This design was run with a modified .lib file in place of the original IHP SG13G2 PDK's. Gate delays, capacitances and power were changed (see the excerpt below), so these are not the results of the original IHP SG13G2. The PDK's .lef, .gds and wire RC files are unchanged.

**src/rtl/arb_pkg.sv**
```systemverilog
// Shared encodings and default widths for the two-port round-robin arbiter.
// Latency: n/a (declarations only).
// Backpressure: n/a.
package arb_pkg;

  // Output-stage occupancy
  typedef enum logic {
    ST_EMPTY = 1'b0,
    ST_FULL  = 1'b1
  } state_t;

  localparam logic PORT0 = 1'b0;
  localparam logic PORT1 = 1'b1;

  localparam int DEF_N  = 32;
  localparam int DEF_CW = 8;

endpackage

```
**src/rtl/mux2_rr_arbiter_sat_counter.sv**
```systemverilog
// Saturating up-counter, sticks at all-ones instead of wrapping.
// Latency: count reflects an increment one cycle after i_inc.
// Backpressure: none; i_inc is ignored once saturated.
module sat_counter
  import arb_pkg::*;
#(
  parameter int CW = DEF_CW
) (
  input  logic          clk,
  input  logic          reset,
  input  logic          i_inc,
  output logic [CW-1:0] o_cnt
);

  logic [CW-1:0] r_cnt;

  // Count up on enable, hold at the maximum value
  always_ff @(posedge clk) begin
    if (reset) begin
      r_cnt <= '0;
    end else if (i_inc && (r_cnt != {CW{1'b1}})) begin
      r_cnt <= r_cnt + CW'(1);
    end
  end

  assign o_cnt = r_cnt;

endmodule

```
**src/rtl/mux2_rr_arbiter.sv**
```systemverilog
// Two-port round-robin arbiter driving a shared 2:1 mux into a one-entry output register.
// Latency: one cycle from accepted input to out_valid; 1 word/cycle sustained.
// Backpressure: readies drop while the held word is stalled; ARB_FIXED_PRIO_EN makes port 0 always win ties.
module mux2_rr_arbiter
  import arb_pkg::*;
#(
  parameter int N  = DEF_N,
  parameter int CW = DEF_CW
) (
  input  logic          clk,
  input  logic          reset,
  input  logic          in0_valid,
  input  logic [N-1:0]  in0_data,
  output logic          in0_ready,
  input  logic          in1_valid,
  input  logic [N-1:0]  in1_data,
  output logic          in1_ready,
  output logic          out_valid,
  output logic [N-1:0]  out_data,
  output logic          out_sel,
  input  logic          out_ready,
  output logic [CW-1:0] gnt_cnt0,
  output logic [CW-1:0] gnt_cnt1
);

  state_t       r_state;
  state_t       w_state_nxt;
  logic [N-1:0] r_data;
  logic         r_sel;
  logic         w_can_accept;
  logic         w_winner;
  logic         w_grant;
  logic [N-1:0] w_win_data;

`ifndef ARB_FIXED_PRIO_EN
  logic         r_prio;
`endif

  // Occupancy state register
  always_ff @(posedge clk) begin
    if (reset) begin
      r_state <= ST_EMPTY;
    end else begin
      r_state <= w_state_nxt;
    end
  end

  // Winner pick, readies and next occupancy; a grant never fires during reset
  always_comb begin
    w_state_nxt  = r_state;
    w_can_accept = 1'b0;
    w_winner     = PORT0;
    w_grant      = 1'b0;
    w_win_data   = in0_data;
    in0_ready    = 1'b0;
    in1_ready    = 1'b0;

    case (r_state)
      ST_EMPTY: w_can_accept = 1'b1;
      ST_FULL:  w_can_accept = out_ready;
      default:  w_can_accept = 1'b0;
    endcase

    if (in0_valid && in1_valid) begin
`ifdef ARB_FIXED_PRIO_EN
      w_winner = PORT0;
`else
      w_winner = r_prio;
`endif
    end else if (in1_valid) begin
      w_winner = PORT1;
    end else begin
      w_winner = PORT0;
    end

    w_win_data = (w_winner == PORT1) ? in1_data : in0_data;
    w_grant    = w_can_accept && (in0_valid || in1_valid) && !reset;
    in0_ready  = w_grant && (w_winner == PORT0);
    in1_ready  = w_grant && (w_winner == PORT1);

    if (w_grant) begin
      w_state_nxt = ST_FULL;
    end else if ((r_state == ST_FULL) && out_ready) begin
      w_state_nxt = ST_EMPTY;
    end
  end

  // Capture the winning word and its source; held untouched while stalled
  always_ff @(posedge clk) begin
    if (reset) begin
      r_data <= '0;
      r_sel  <= PORT0;
    end else if (w_grant) begin
      r_data <= w_win_data;
      r_sel  <= w_winner;
    end
  end

`ifndef ARB_FIXED_PRIO_EN
  // Priority flips to the loser only when somebody is actually granted
  always_ff @(posedge clk) begin
    if (reset) begin
      r_prio <= PORT0;
    end else if (w_grant) begin
      r_prio <= ~w_winner;
    end
  end
`endif

  sat_counter #(.CW(CW)) u_cnt0 (
    .clk   (clk),
    .reset (reset),
    .i_inc (w_grant && (w_winner == PORT0)),
    .o_cnt (gnt_cnt0)
  );

  sat_counter #(.CW(CW)) u_cnt1 (
    .clk   (clk),
    .reset (reset),
    .i_inc (w_grant && (w_winner == PORT1)),
    .o_cnt (gnt_cnt1)
  );

  assign out_valid = (r_state == ST_FULL);
  assign out_data  = r_data;
  assign out_sel   = r_sel;

endmodule
```
**config.mk**
```make
export PLATFORM = ihp-sg13g2
export DESIGN_NAME = mux2_rr_arbiter
export DESIGN_NICKNAME = d
export VERILOG_FILES = /design/src/rtl/arb_pkg.sv /design/src/rtl/mux2_rr_arbiter_sat_counter.sv /design/src/rtl/mux2_rr_arbiter.sv
export SDC_FILE = /design/constraint.sdc
export NUM_CORES = 1
export LEC_CHECK = 0
export ABC_AREA = 1
export BUFFER_PORTS_ARGS = -buffer_cell sg13g2_buf_2
export CORE_UTILIZATION = 30
export CTS_CLUSTER_SIZE = 8
export DETAILED_ROUTE_END_ITERATION = 10
export LIB_FILES = /design/modified/sg13g2_stdcell_typ_1p20V_25C.lib
export SLEW_MARGIN = 20
export SYNTH_ARGS = -nofsm -noshare
export SYNTH_HDL_FRONTEND = slang
export SYNTH_SLANG_ARGS = --single-unit
export TNS_END_PERCENT = 50
```
**constraint.sdc**
```tcl
create_clock -name clk -period 0.8 [get_ports clk]
set_input_delay 0.12 -clock clk [delete_from_list [all_inputs] [get_ports clk]]
set_output_delay 0.12 -clock clk [all_outputs]
set_load 0.005 [all_outputs]
```
**ihp-sg13g2_excerpts/config.mk**
```make
# Excerpt of ihp-sg13g2/config.mk
# A value set with ?= is a default, which the design's own settings replace.
export DONT_USE_CELLS += \
sg13g2_lgcp_1 \
sg13g2_sighold \
sg13g2_slgcp_1 \
sg13g2_dfrbp_2
export MIN_ROUTING_LAYER    ?= Metal2
export MAX_ROUTING_LAYER    ?= Metal5
```
**ihp-sg13g2_excerpts/tech.lef**
```lef
# Excerpt of ihp-sg13g2/lef/sg13g2_tech.lef
LAYER Metal2
  TYPE ROUTING ;
  DIRECTION VERTICAL ;
  PITCH 0.48 ;
  WIDTH 0.20 ;
END Metal2
LAYER Metal3
  TYPE ROUTING ;
  DIRECTION HORIZONTAL ;
  PITCH 0.42 ;
  WIDTH 0.20 ;
END Metal3
LAYER Metal4
  TYPE ROUTING ;
  DIRECTION VERTICAL ;
  PITCH 0.48 ;
  WIDTH 0.20 ;
END Metal4
LAYER Metal5
  TYPE ROUTING ;
  DIRECTION HORIZONTAL ;
  PITCH 0.42 ;
  WIDTH 0.20 ;
END Metal5
# Excerpt of ihp-sg13g2/lef/sg13g2_stdcell.lef
SITE CoreSite
  CLASS CORE ;
  SIZE 0.48 BY 3.78 ;
END CoreSite
```
**ihp-sg13g2_excerpts/setRC.tcl**
```tcl
# Excerpt of ihp-sg13g2/setRC.tcl
# kohm/um and pF/um, for estimates until the routed wires are extracted.
set_layer_rc -layer Metal2 -resistance 2.53519E-03 -capacitance 1.69121E-04
set_layer_rc -layer Metal3 -resistance 1.54329E-03 -capacitance 1.82832E-04
set_layer_rc -layer Metal4 -resistance 6.31424E-04 -capacitance 1.66454E-04
set_layer_rc -layer Metal5 -resistance 6.84051E-04 -capacitance 8.57431E-05
set_wire_rc -signal -resistance 2.07259E-03 -capacitance 1.73072E-04
set_wire_rc -clock -resistance 2.48603E-03 -capacitance 1.44812E-04
```
**ihp-sg13g2_excerpts/modified/cells.lib**
```liberty
/* Modified .lib (not the original IHP SG13G2 values) */
/* An excerpt, not the whole library; the values are the modified ones that the flow read. Cells:
   for some kinds of gate, the type with the most instances after synthesis of the first run. It
   also covers part of the worst setup path after layout of the first run. Delay tables are given
   for some arcs of that path, cut to the rows and columns near its slews and loads. Further tables
   are examples, with their first few index points only. Everything else is left out. */
/* /design/modified/sg13g2_stdcell_typ_1p20V_25C.lib (modified) */
library (sg13g2_stdcell_typ_1p20V_25C) {
  delay_model : table_lookup;
  capacitive_load_unit (1,pf);
  leakage_power_unit : "1pW";
  time_unit : "1ns";
  voltage_unit : "1V";
  nom_voltage : 1.2;
  power_lut_template (POWER_7x7ds1) {
    variable_1 : input_transition_time;
    variable_2 : total_output_net_capacitance;
  }
  lu_table_template (TIMING_DELAY_7x7ds1) {
    variable_1 : input_net_transition;
    variable_2 : total_output_net_capacitance;
  }
  power_lut_template (passive_POWER_7x1ds1) {
    variable_1 : input_transition_time;
  }
  cell (sg13g2_a21oi_1) {
    area : 9.072;
    cell_leakage_power : 97.3055;
    pin (Y) {
      direction : "output";
      function : "!((A1*A2)+B1)";
      max_capacitance : 0.3;
      timing () {
        related_pin : "A1";
        timing_sense : negative_unate;
        timing_type : combinational;
        cell_rise (TIMING_DELAY_7x7ds1) {
          index_1 ("0.0186, 0.0966");
          index_2 ("0.001, 0.0234");
          values ( \
            "0.0309607, 0.117944", \
            "0.0479475, 0.139367" \
          );
        }
      }
      internal_power () {
        related_pin : "B1";
        rise_power (POWER_7x7ds1) {
          index_1 ("0.0186, 0.0966, 0.174");
          index_2 ("0.001, 0.0234, 0.039");
          values ( \
            "0.00383632, 0.00460174, 0.00453113", \
            "0.00373463, 0.00417602, 0.00425818", \
            "0.00399807, 0.00404506, 0.00414685" \
          );
        }
      }
    }
    pin (A1) {
      direction : "input";
      capacitance : 0.00247141;
    }
    pin (A2) {
      direction : "input";
      capacitance : 0.00250058;
    }
    pin (B1) {
      direction : "input";
      capacitance : 0.0023602;
    }
  }
  cell (sg13g2_buf_1) {
    area : 7.2576;
    cell_leakage_power : 99.2853;
    pin (X) {
      direction : "output";
      function : "A";
      max_capacitance : 0.3;
    }
    pin (A) {
      direction : "input";
      capacitance : 0.00160701;
    }
  }
  cell (sg13g2_buf_2) {
    area : 9.072;
    pin (X) {
      direction : "output";
      function : "A";
      max_capacitance : 0.6;
      timing () {
        related_pin : "A";
        timing_sense : positive_unate;
        timing_type : combinational;
        cell_rise (TIMING_DELAY_7x7ds1) {
          index_1 ("0.0186, 0.0966");
          index_2 ("0.001, 0.0468");
          values ( \
            "0.035323, 0.0795073", \
            "0.0589103, 0.103775" \
          );
        }
      }
    }
    pin (A) {
      direction : "input";
      capacitance : 0.00185967;
    }
  }
  cell (sg13g2_buf_4) {
    area : 14.5152;
    pin (X) {
      direction : "output";
      function : "A";
      max_capacitance : 1.2;
      timing () {
        related_pin : "A";
        timing_sense : positive_unate;
        timing_type : combinational;
        cell_rise (TIMING_DELAY_7x7ds1) {
          index_1 ("0.0186, 0.0966, 0.174");
          index_2 ("0.001, 0.0936");
          values ( \
            "0.0446435, 0.0922774", \
            "0.0709141, 0.119293", \
            "0.0895035, 0.13944" \
          );
        }
      }
    }
    pin (A) {
      direction : "input";
      capacitance : 0.00262853;
    }
  }
  cell (sg13g2_dfrbpq_1) {
    area : 48.9888;
    cell_leakage_power : 433.939;
    pin (Q) {
      direction : "output";
      function : "IQ";
      max_capacitance : 0.3;
      timing () {
        related_pin : "CLK";
        timing_sense : non_unate;
        timing_type : rising_edge;
        cell_fall (TIMING_DELAY_7x7ds1) {
          index_1 ("0.0186, 0.0966");
          index_2 ("0.001, 0.0234");
          values ( \
            "0.115714, 0.156838", \
            "0.143921, 0.18514" \
          );
        }
      }
    }
    pin (CLK) {
      direction : "input";
      capacitance : 0.00196647;
      internal_power () {
        rise_power (passive_POWER_7x1ds1) {
          index_1 ("0.0186, 0.0966");
          values ( \
            "0.0159074, 0.0153511" \
          );
        }
      }
    }
    pin (D) {
      direction : "input";
      capacitance : 0.00100793;
    }
    pin (RESET_B) {
      direction : "input";
      capacitance : 0.00361153;
    }
    ff (IQ,IQN) {
      clear : "RESET_B'";
      clocked_on : "CLK";
      next_state : "D";
    }
  }
  cell (sg13g2_inv_1) {
    area : 5.4432;
    cell_leakage_power : 83.1642;
    pin (Y) {
      direction : "output";
      function : "!(A)";
      max_capacitance : 0.3;
      timing () {
        related_pin : "A";
        timing_sense : negative_unate;
        timing_type : combinational;
        cell_rise (TIMING_DELAY_7x7ds1) {
          index_1 ("0.0186, 0.0966, 0.174");
          index_2 ("0.001, 0.0234");
          values ( \
            "0.0164518, 0.0679175", \
            "0.0318667, 0.101903", \
            "0.0395674, 0.128824" \
          );
        }
      }
    }
    pin (A) {
      direction : "input";
      capacitance : 0.00212191;
    }
  }
  cell (sg13g2_nand2_1) {
    area : 7.2576;
    cell_leakage_power : 111.306;
    pin (Y) {
      direction : "output";
      function : "!(A*B)";
      max_capacitance : 0.3;
      internal_power () {
        related_pin : "B";
        rise_power (POWER_7x7ds1) {
          index_1 ("0.0186, 0.0966, 0.174");
          index_2 ("0.001, 0.0234");
          values ( \
            "0.00266623, 0.00286789", \
            "0.00245771, 0.00268182", \
            "0.00261673, 0.00259753" \
          );
        }
      }
    }
    pin (A) {
      direction : "input";
      capacitance : 0.00242418;
    }
    pin (B) {
      direction : "input";
      capacitance : 0.00250162;
    }
  }
  cell (sg13g2_nand2_2) {
    area : 10.8864;
    pin (Y) {
      direction : "output";
      function : "!(A*B)";
      max_capacitance : 0.6;
      timing () {
        related_pin : "A";
        timing_sense : negative_unate;
        timing_type : combinational;
        cell_fall (TIMING_DELAY_7x7ds1) {
          index_1 ("0.0186, 0.0966");
          index_2 ("0.001, 0.0468, 0.078");
          values ( \
            "0.021652, 0.10022, 0.152088", \
            "0.0379581, 0.13251, 0.185009" \
          );
        }
      }
    }
    pin (A) {
      direction : "input";
      capacitance : 0.00469696;
    }
    pin (B) {
      direction : "input";
      capacitance : 0.00479903;
    }
  }
  cell (sg13g2_nor2_1) {
    area : 7.2576;
    cell_leakage_power : 62.1926;
    pin (Y) {
      direction : "output";
      function : "!(A+B)";
      max_capacitance : 0.3;
      timing () {
        related_pin : "B";
        timing_sense : negative_unate;
        timing_type : combinational;
        cell_fall (TIMING_DELAY_7x7ds1) {
          index_1 ("0.0186, 0.0966");
          index_2 ("0.001, 0.0234");
          values ( \
            "0.0138214, 0.0464566", \
            "0.0272138, 0.075462" \
          );
        }
      }
    }
    pin (A) {
      direction : "input";
      capacitance : 0.00270621;
    }
    pin (B) {
      direction : "input";
      capacitance : 0.00259796;
    }
  }
  cell (sg13g2_tiehi) {
    area : 7.2576;
    cell_leakage_power : 56.3241;
    pin (L_HI) {
      direction : "output";
      function : "1";
    }
  }
  cell (sg13g2_xnor2_1) {
    area : 14.5152;
    cell_leakage_power : 181.133;
    pin (Y) {
      direction : "output";
      function : "!(A^B)";
      max_capacitance : 0.3;
      timing () {
        related_pin : "A";
        timing_sense : non_unate;
        timing_type : combinational;
        cell_rise (TIMING_DELAY_7x7ds1) {
          index_1 ("0.0186, 0.0966");
          index_2 ("0.001, 0.0234");
          values ( \
            "0.0348135, 0.119306", \
            "0.0524402, 0.139893" \
          );
        }
      }
    }
    pin (A) {
      direction : "input";
      capacitance : 0.00579044;
    }
    pin (B) {
      direction : "input";
      capacitance : 0.00524096;
    }
  }
}
```
Results with the modified .lib:
# Cells and area after synthesis of the first run, for the excerpt's cell types
# synth_cell_usage
lib_cell,n,total_area_um2
dfrbpq_1,51,2498.4
a21oi_1,41,372.0
nand2_1,37,268.5
inv_1,21,114.3
nor2_1,20,145.2
buf_1,7,50.8
xnor2_1,6,87.1
nand2_2,4,43.5
buf_2,2,18.1
buf_4,1,14.5
tiehi,1,7.3
types not in the excerpt (10),86,980.4
total,277,4600.1

# Cell delays on the worst setup path of the routed design of the first run
# Extracted parasitics: loads include the wires, and delays are computed at the effective capacitance, not at the whole load.
# layout_launch
path_kind,flip-flop to output port
launch_clock_arrival_ns,0.1290
# layout_arcs
lib_cell,arc,edges,wire_delay_in_ns,input_slew_ns,fanout,load_cap_pF,arc_delay_ns,t_out_ns
dfrbpq_1,CLK -> Q,rise -> fall,0.0000,0.0262,2,0.0049,0.1256,0.2546
inv_1,A -> Y,fall -> rise,0.0000,0.0186,1,0.0031,0.0213,0.2758
nor2_1,B -> Y,rise -> fall,0.0000,0.0162,2,0.0114,0.0282,0.3040
nor3_2,A -> Y,fall -> rise,0.0002,0.0267,3,0.0150,0.0849,0.3891
nand2_2,A -> Y,rise -> fall,0.0001,0.0788,2,0.0124,0.0568,0.4460
inv_4,A -> Y,fall -> rise,0.0001,0.0440,6,0.0295,0.0356,0.4818
buf_4,A -> X,rise -> rise,0.0008,0.0324,5,0.0278,0.0627,0.5452
buf_2,A -> X,rise -> rise,0.0010,0.0275,5,0.0165,0.0529,0.5992
buf_2,A -> X,rise -> rise,0.0001,0.0276,1,0.0071,0.0440,0.6432
# layout_path_end
t_arrival_ns,0.6433
required_time_ns,0.6800
slack_ns,0.0367

Results with the modified .lib:
==> results of run 1 <==
[timing repair]
action	4_1_cts	5_1_grt
gates resized for setup	0	4
setup buffers	0	5
setup endpoints to repair	0	6
[report_power, final]
| part | switching (mW) | internal (mW) |
|---|---|---|
| logic | 0.223 | 0.306 |
| registers | 0.0363 | 5.19 |
| clock network | 0.475 | 0.475 |
| total | 0.734 | 5.97 |
[state kept, by name, indices dropped and copies added, names as in the netlist]
name and count:
out_data 32, out_sel 1, out_valid 1, r_prio 1
u_cnt0.o_cnt 8, u_cnt1.o_cnt 8
[cell families (layout without fill, tap and decap cells)]
group	Yosys count	count (layout)	synth area share
AO/OA/AOI/OAI	73	73	0.1563
XOR/XNOR	6	6	0.01893
buffers and inverters	39	189	0.07691
flip-flops	51	51	0.5431
other	1	51	0.001578
AND/OR/NAND/NOR	107	107	0.2031
[worst register-to-register path: stages (launching register included)]
cell	delay (ns)
dfrbpq_1	0.13
inv_1	0.02
nor2_1	0.03
nor3_2	0.09
inv_2	0.06
nor2_2	0.04
buf_1	0.06
inv_1	0.06
nor3_1	0.09
nor2_1	0.04
nor2b_1	0.03
[metrics by stage]
step / power, mW / setup WS, ns / TNS (ns) / area, um2 / util
3_5_place_dp: 5.799 / 0.06507 / 0 / 6037 / 0.4045
4_1_cts: 6.757 / 0.01240 / 0 / 6194 / 0.4151
5_1_grt: 6.921 / -0.02486 / -0.02984 / 6254 / 0.4191
3_3_place_gp: 5.791 / 0.09851 / 0 / 6037 / 0.4045
2_1_floorplan: 5.537 / 0.1988 / 0 / 4964 / -
6_report: 6.708 / 0.03670 / 0 / 6254 / 0.4191
[routing by layer]
layer,vias to the layer above,routed length (um)
Metal1,1331,-
Metal2,1036,6317
Metal3,29,4879
Metal4,0,174
Metal5,-,0
[worst max path at each step]
stage / startpoint / end / slack [ns]
after global routing: out_valid / in0_ready / -0.02
after global placement: in0_valid / u_cnt0.o_cnt[3] / 0.1
after detailed placement: in0_valid / out_data[6] / 0.07
after floorplan: u_cnt1.o_cnt[0] / u_cnt1.o_cnt[2] / 0.20
final: out_valid / in0_ready / 0.04
after CTS: out_valid / in0_ready / 0.01
[cell usage after synthesis]
cell type  instances
dfrbpq_1          51
a21oi_1           41
nand2_1           37
a22oi_1           32
inv_1             21
nor2_1            20
nor2b_1           16
nor3_1            15
buf_1              7
buf_8              6
nor3_2             6
xnor2_1            6
nand2_2            4
nor4_1             3
buf_2              2
inv_2              2
nand3_1            2
nor2_2             2
nor2b_2            2
buf_4              1
tiehi              1
[cell type report]
type	count	area share
tie	51	0.05918
multi-input combinational	186	0.2808
clock buffer	9	0.02089
sequential	51	0.3995
clock inverter	5	0.004352
inverter	23	0.02118
timing repair buffer	152	0.2141
==> results.cfg, run 1 <==
[critical_path]
worstPathArrival_ns = 0.64
slowest_delay_ns = 0.13
crit_family = buffers and inverters
slowest_stage = dfrbpq_1
cp-start-kind = flop
r2r_end = u_cnt1.o_cnt[3]
worst-path-max-fanout = 6
crit_cells = 8
cp_num_buf_inv = 5
r2r-start = out_valid
cp.required_ns = 0.68
reg2regPathDepth = 10
rrSetupSlack_ns = 0.07
end_kind = output port
crit_top_cell = buf_2
path_cells = inv_1 > nor2_1 > nor3_2 > nand2_2 > inv_4 > buf_4 > buf_2 > buf_2
path_class = flop to output port

[global_route]
grt_pass1_wl_mm = 17.40
use_metal4 = 0
busiest_layer = Metal2
use_metal3 = 0.09463
antenna_found_initial = 0
metal2_usage = 0.1576
grt_max_degree = 9
track_usage = 0.06119
grt_pass1_vias = 2543
overflow = 0

[cts]
cts_tree = done
cts-htree-levels = 3
clkLatencyLatePin_ns = 0.13
clockBufferDepth = 2
root_buffer = buf_4
cts_hold_repair.buffers = 0
cts_sinks = 51
cts_buffers = 9
clk_pin_slew_ns = 0.03

[final_layout]
drive_gt1_frac = 0.3229
nets = 543
mostFrequentLayoutCell = buf_2
antenna_cells = 0
regArea_um2 = 2498
syn_to_final_growth_pct = 35.92
layout_common_cells = buf_2, dfrbpq_1, tiehi, a21oi_1, nand2_1
fillCellCount = 976
stdcell_count = 477
multi_input_area_um2 = 1756

[yosys]
postSynthCellCount = 277
synth_top_area_cell = dfrbpq_1
synth-seq-cells = 51
synth_warnings = 1
ys_seq_area_frac = 0.5431
ys_top_cells_by_area = dfrbpq_1, a21oi_1, a22oi_1, nand2_1, nor2_1
syn_area_um2 = 4601
synth_area_per_cell_um2 = 16.61
synth_top_area_share = 0.5431
yosysUniqueCellTypes = 21

[sta]
skew_ns = 0.002357
hold_viol_final = 0
fin_crit_ns = 0.7633
layout_worst_path_cycle_share = 0.9541
fmax_mhz = 1310
whs_ns = 0.08919
rsz0062_at_grt = true
fanout_violations = 0
final_max_slew_viol_count = 0
max_slew_margin = 0.9493
worstMarginPinSlew_ns = 0.1271
setup_viol = 0

[floorplan]
rows = 32
start_util = 0.3084
die-area_um2 = 25230
dieWidth_um = 158.8
die_h_um = 158.8
ios = 121
core_um2 = 14920
num_tap_cells = 0

[placed_design]
gp_congestion = 0.5702
dp.cells = 458
hpwl_mm = 9.437
numPortBuffers = 120

[hold_path]
hold_start = reset
min_to = u_cnt1.o_cnt[0]
hold_depth = 2
hp-class = input port to flop

[route]
routed_wirelength_mm = 11.37
ant_nets = 0
drt_iter0_drc = 73
via_per_inst = 5.023
route.detailed.drc = 0
num_vias = 2396
wl_per_cell_um = 23.84
drt-pass1-iter-count = 4

[job]
max_cap_violations = 0

[status]
status = completed

[power_and_ir_drop]
powerDensity_nw_per_um2 = 1073
p_leak_nw = 537.9
ir_worst_vdd_v = 0.009151
No activity file was read; power rests on OpenSTA's default activity.
==> run 2, diff against run 1 <==
--- a/config.mk
+++ b/config.mk
@@ -11,8 +11,10 @@
 export CTS_CLUSTER_SIZE = 8
 export DETAILED_ROUTE_END_ITERATION = 10
 export LIB_FILES = /design/modified/sg13g2_stdcell_typ_1p20V_25C.lib
+export PLACE_DENSITY_LB_ADDON = 0.05
 export SLEW_MARGIN = 20
 export SYNTH_ARGS = -nofsm -noshare
 export SYNTH_HDL_FRONTEND = slang
+export SYNTH_HIERARCHICAL = 1
 export SYNTH_SLANG_ARGS = --single-unit
 export TNS_END_PERCENT = 50
Results with the modified .lib:
==> run 2 against run 1 <==
Compared with the run above:
- cell count is 29% higher
- wire length increased by 8.8%
- synthesized cell count rose by 51%
- first-iteration DRC count increased by 19%
- clock-buffer cell count unchanged
- core utilization shrank 2.9 points
- die area is 20% higher
- hold slack better by 0.015 ns
- clock skew grew 0.0032 ns
- sequential power grew 3%
- combinational power up 68%
- critical path type unchanged
==> results.cfg, run 2 <==
[final_layout]
syn_to_final_growth_pct = 26.83
layout_common_cells = buf_2, nand2_1, nor2b_1
mostFrequentLayoutCell = buf_2
nets = 682
antenna_cells = 0
largest_reg_flops = 32
fin_util = 0.3899
drive_gt1_frac = 0.2955

[yosys]
yosysUniqueCellTypes = 22
ys_top_cells_by_area = dfrbpq_1, nand2_1, nor2b_1, nor2_1, inv_1
syn_area_um2 = 5782
synth_top_area_share = 0.4321
synth_warnings = 5
synth.most_common_cell = nand2_1
postSynthCellCount = 418
synthTopCellsByCount = nand2_1, nor2b_1, dfrbpq_1
synth_flop_cell = dfrbpq_1
synth-seq-cells = 51
synth_area_per_cell_um2 = 13.83
synth_top_area_cell = dfrbpq_1
ys_seq_area_frac = 0.4321

[sta]
timing.setup.tns_ns = 0
final_max_slew_viol_count = 0
setup_ws_ns = 0.1063
hold_viol_final = 0
rsz0062_at_grt = false
fanout_violations = 0
fin_crit_ns = 0.6937
layout_worst_path_cycle_share = 0.8671
worstMarginPinSlew_ns = 0.1266
setup_viol = 0
fmax_mhz = 1442
whs_ns = 0.1042
skew_ns = 0.005514
max_slew_margin = 0.9495

[placed_design]
hpwl_mm = 10.31
numPortBuffers = 120
gp_congestion = 0.5222
place_ws_ns = 0.09539

[cts]
cts_sinks = 51
cts-htree-levels = 3
clk_pin_slew_ns = 0.03
cts_tree = done
cts_setup_buffers = 0
cts_resized = 0
clockBufferDepth = 2
root_buffer = buf_4
clkLatencyLatePin_ns = 0.13
cts_hold_repair.buffers = 0
cts_buffers = 9

[global_route]
grt_pass1_vias = 3091
grt_max_degree = 9
overflow = 0
track_usage = 0.05681
grt_pass1_wl_mm = 19.50
antenna_found_initial = 0

[route]
num_vias = 2745
routed_wirelength_mm = 12.37
ant_nets = 0
via_per_inst = 4.456
route.detailed.drc = 0
drt_iter0_drc = 87
wl_per_cell_um = 20.08
drt-pass1-iter-count = 4

[floorplan]
dieWidth_um = 173.8
start_util = 0.3074
die_h_um = 173.8
die-area_um2 = 30220
ios = 121
num_tap_cells = 0
core_um2 = 18810
rows = 36

[status]
status = completed

[power_and_ir_drop]
totalPowerFinal_mw = 7.242
ir_worst_vdd_v = 0.009676
powerDensity_nw_per_um2 = 987.5
p_leak_nw = 708.6

[job]
max_cap_violations = 0

[critical_path]
cp-start-kind = flop
path_class = flop to output port
worst-path-max-fanout = 4
rrSetupSlack_ns = 0.13
worstPathArrival_ns = 0.57
end_kind = output port
cp.required_ns = 0.68

[hold_path]
hp-class = input port to flop
run 2: metal layers:
layer | track usage | share of wire | wire length, um
Metal3 | 0.09258 | 0.44 | 5490
Metal5 | 0 | 0 | 0
Metal4 | 0 | 0.0021 | 26
Metal2 | 0.1399 | 0.55 | 6852
run 2: kinds of logic (layout without fill, tap and decap cells):
| logic type | after synthesis | in the layout | share of synthesized area |
|---|---|---|---|
| AOI/OAI and AO/OA | 26 | 26 | 0.05020 |
| DFF | 51 | 51 | 0.4321 |
| and+or+nand+nor | 265 | 265 | 0.3976 |
| other | 3 | 51 | 0.003765 |
| xor gates and xnor gates | 8 | 8 | 0.02008 |
| buffers and inverters | 65 | 215 | 0.09633 |
run 2: path summary, 6_finish.rpt:
| kind | from | endpoint | cells past startpoint |
|---|---|---|---|
| max | out_valid | in1_ready | 7 |
| min | in1_data[2] | out_data[2] | 3 |
| max reg2reg | u_cnt1/o_cnt[1] | u_cnt1/o_cnt[2] | 8 |
| min reg2reg | u_cnt0/o_cnt[7] | u_cnt0/o_cnt[7] | 2 |
run 2: cell type report:
cell class / instances / area (um2)
fillers: 1287 / 11480
multi-input cells: 299 / 2705
flip-flops and latches: 51 / 2498
repair buffers: 153 / 1337
tie cells: 51 / 370.1
inverters: 48 / 264.9
clock buffers: 9 / 130.6
clock inverters: 5 / 27.22
run 2: power breakdown:
| part | internal [mW] | switching, mW |
|---|---|---|
| logic | 0.548 | 0.342 |
| clock network | 0.476 | 0.497 |
| registers | 5.31 | 0.0635 |
| total | 6.34 | 0.903 |
run 2: per-stage QoR:
step | instances | area [um2]
after global routing | 616 | 7334
after floorplan | 466 | 6131
after global placement | 602 | 7176
final | 616 | 7334
after CTS | 616 | 7334
after detailed placement | 602 | 7176
run 2: critical path, stage by stage, from the launching register on:
cell	delay, ns
dfrbpq_1	0.13
inv_1	0.02
nor2_1	0.03
nor2_2	0.03
nand2_2	0.05
nor2b_1	0.07
buf_1	0.06
buf_2	0.05
==> run 3, diff against run 2 <==
--- a/config.mk
+++ b/config.mk
@@ -7,6 +7,8 @@
 export LEC_CHECK = 0
 export ABC_AREA = 1
 export BUFFER_PORTS_ARGS = -buffer_cell sg13g2_buf_2
+export CELL_PAD_IN_SITES_DETAIL_PLACEMENT = 0
+export CELL_PAD_IN_SITES_GLOBAL_PLACEMENT = 2
 export CORE_UTILIZATION = 30
 export CTS_CLUSTER_SIZE = 8
 export DETAILED_ROUTE_END_ITERATION = 10
Results with the modified .lib:
==> run 3 against run 2 <==
Compared with the run above:
- setup slack worse by 0.0058 ns
- clock power about the same
- wire length up 1.0%
- via count up 2.7%
- largest power group unchanged
- highest routed layer unchanged
==> results.cfg, run 3 (synthesis results as in run 2) <==
[hold_path]
hp-class = input port to flop
min_to = out_data[2]
hold_start = in1_data[2]
hold_depth = 3

[critical_path]
critPathLaunch = out_valid
cp.required_ns = 0.84
path_cells = inv_1 > nor2_1 > nor2_2 > nand2_2 > buf_2 > buf_1 > buf_1 > nor2_1 > nand2_1 > nand2_1
end_kind = flop
path_class = flop to flop
cp-start-kind = flop
worstPathArrival_ns = 0.74
crit_family = buffers and inverters
rrSetupSlack_ns = 0.10
cp_num_buf_inv = 4
r2r_end = out_data[1]
r2r-start = out_valid
reg2regPathDepth = 10
worst-path-max-fanout = 8
slowest_stage = dfrbpq_1
slowest_delay_ns = 0.14

[final_layout]
mostFrequentLayoutCell = buf_2
syn_to_final_growth_pct = 26.98
nets = 683
antenna_cells = 0
layout_common_cells = buf_2, nand2_1, nor2b_1
regArea_um2 = 2498
fillCellCount = 1301
fin_util = 0.3903
multi_input_area_um2 = 2709
drive_gt1_frac = 0.2950
largest_reg_flops = 32

[route]
via_per_inst = 4.571
wl_per_cell_um = 20.25
routed_wirelength_mm = 12.50
route.detailed.drc = 0
drt_iter0_drc = 61
ant_nets = 0
wl_metal4_um = 52
drt-pass1-iter-count = 4
num_vias = 2820
wl_metal2_mm = 6.603
wl_metal3_mm = 5.839

[global_route]
grt_pass1_wl_mm = 19.45
antenna_found_initial = 0
overflow = 0
grt_pass1_vias = 3090
track_usage = 0.05701
grt_max_degree = 9

[sta]
max_slew_margin = 0.9468
rsz0062_at_grt = false
setup_viol = 0
fin_crit_ns = 0.6994
fanout_violations = 0
worstMarginPinSlew_ns = 0.1333
hold_viol_final = 0
fmax_mhz = 1430
final_max_slew_viol_count = 0
skew_ns = 0.004476
timing.setup.tns_ns = 0
layout_worst_path_cycle_share = 0.8743
setup_ws_ns = 0.1006

[cts]
clkLatencyLatePin_ns = 0.13
cts_hold_repair.buffers = 0
clk_pin_slew_ns = 0.03
cts_setup_buffers = 0
cts_buffers = 9
clockBufferDepth = 2
root_buffer = buf_4
cts_sinks = 51
cts_resized = 0
cts-htree-levels = 3
cts_tree = done

[status]
status = completed

[job]
max_cap_violations = 0

[floorplan]
die_h_um = 173.8
rows = 36
die-area_um2 = 30220
num_tap_cells = 0
core_um2 = 18810
start_util = 0.3074
dieWidth_um = 173.8
ios = 121

[power_and_ir_drop]
ir_worst_vdd_v = 0.01124
powerDensity_nw_per_um2 = 986.4
p_leak_nw = 703.7

[placed_design]
gp_congestion = 0.5567
hpwl_mm = 10.45
place_ws_ns = 0.06200
numPortBuffers = 120
## run 3: worst register-to-register path, stage delays in order (launching register included)
cell	delay, ns
dfrbpq_1	0.14
inv_1	0.02
nor2_1	0.06
nor2_2	0.03
nand2_2	0.04
buf_2	0.08
buf_1	0.07
buf_1	0.08
nor2_1	0.03
nand2_1	0.03
nand2_1	0.03
## run 3: worst max path at each step
stage	endpoint	slack [ns]	depth (start not counted)
2_1_floorplan	u_cnt1/o_cnt[6]	0.15	10
3_3_place_gp	u_cnt1/o_cnt[2]	0.07	9
3_5_place_dp	u_cnt1/o_cnt[3]	0.06	9
4_1_cts	in1_ready	0.04	7
5_1_grt	out_data[1]	0.006	10
6_report	out_data[1]	0.10	10
## run 3: final cells by class
class | instances | area share
multi-input cells | 299 | 0.3689
flip-flops and latches | 51 | 0.3403
repair buffers | 154 | 0.1829
tie cells | 51 | 0.05041
inverters | 48 | 0.03608
clock buffers | 9 | 0.01779
clock inverters | 5 | 0.003706
## run 3: through the flow
| step | power, mW | instance area (um2) | std cells | hold slack [ns] |
|---|---|---|---|---|
| after floorplan | 5.983 | 6131 | 466 | 0.1577 |
| after global placement | 6.327 | 7180 | 603 | 0.2052 |
| after detailed placement | 6.331 | 7180 | 603 | 0.2058 |
| after CTS | 7.323 | 7337 | 617 | 0.09695 |
| after global routing | 7.527 | 7343 | 617 | 0.08993 |
| final | 7.243 | 7343 | 617 | 0.1071 |
## run 3: power breakdown
part	total, mW	switching [mW]	internal (mW)
Clock	0.972	0.495	0.476
Combinational	0.898	0.347	0.550
Sequential	5.37	0.0588	5.31
## run 3: layer usage
| metal | vias up | GRT usage | part of all wire |
|---|---|---|---|
| Metal1 | 1645 | - | - |
| Metal4 | 0 | 0 | 0.0042 |
| Metal5 | - | 0 | 0 |
| Metal3 | 12 | 0.09712 | 0.47 |
| Metal2 | 1163 | 0.1348 | 0.53 |
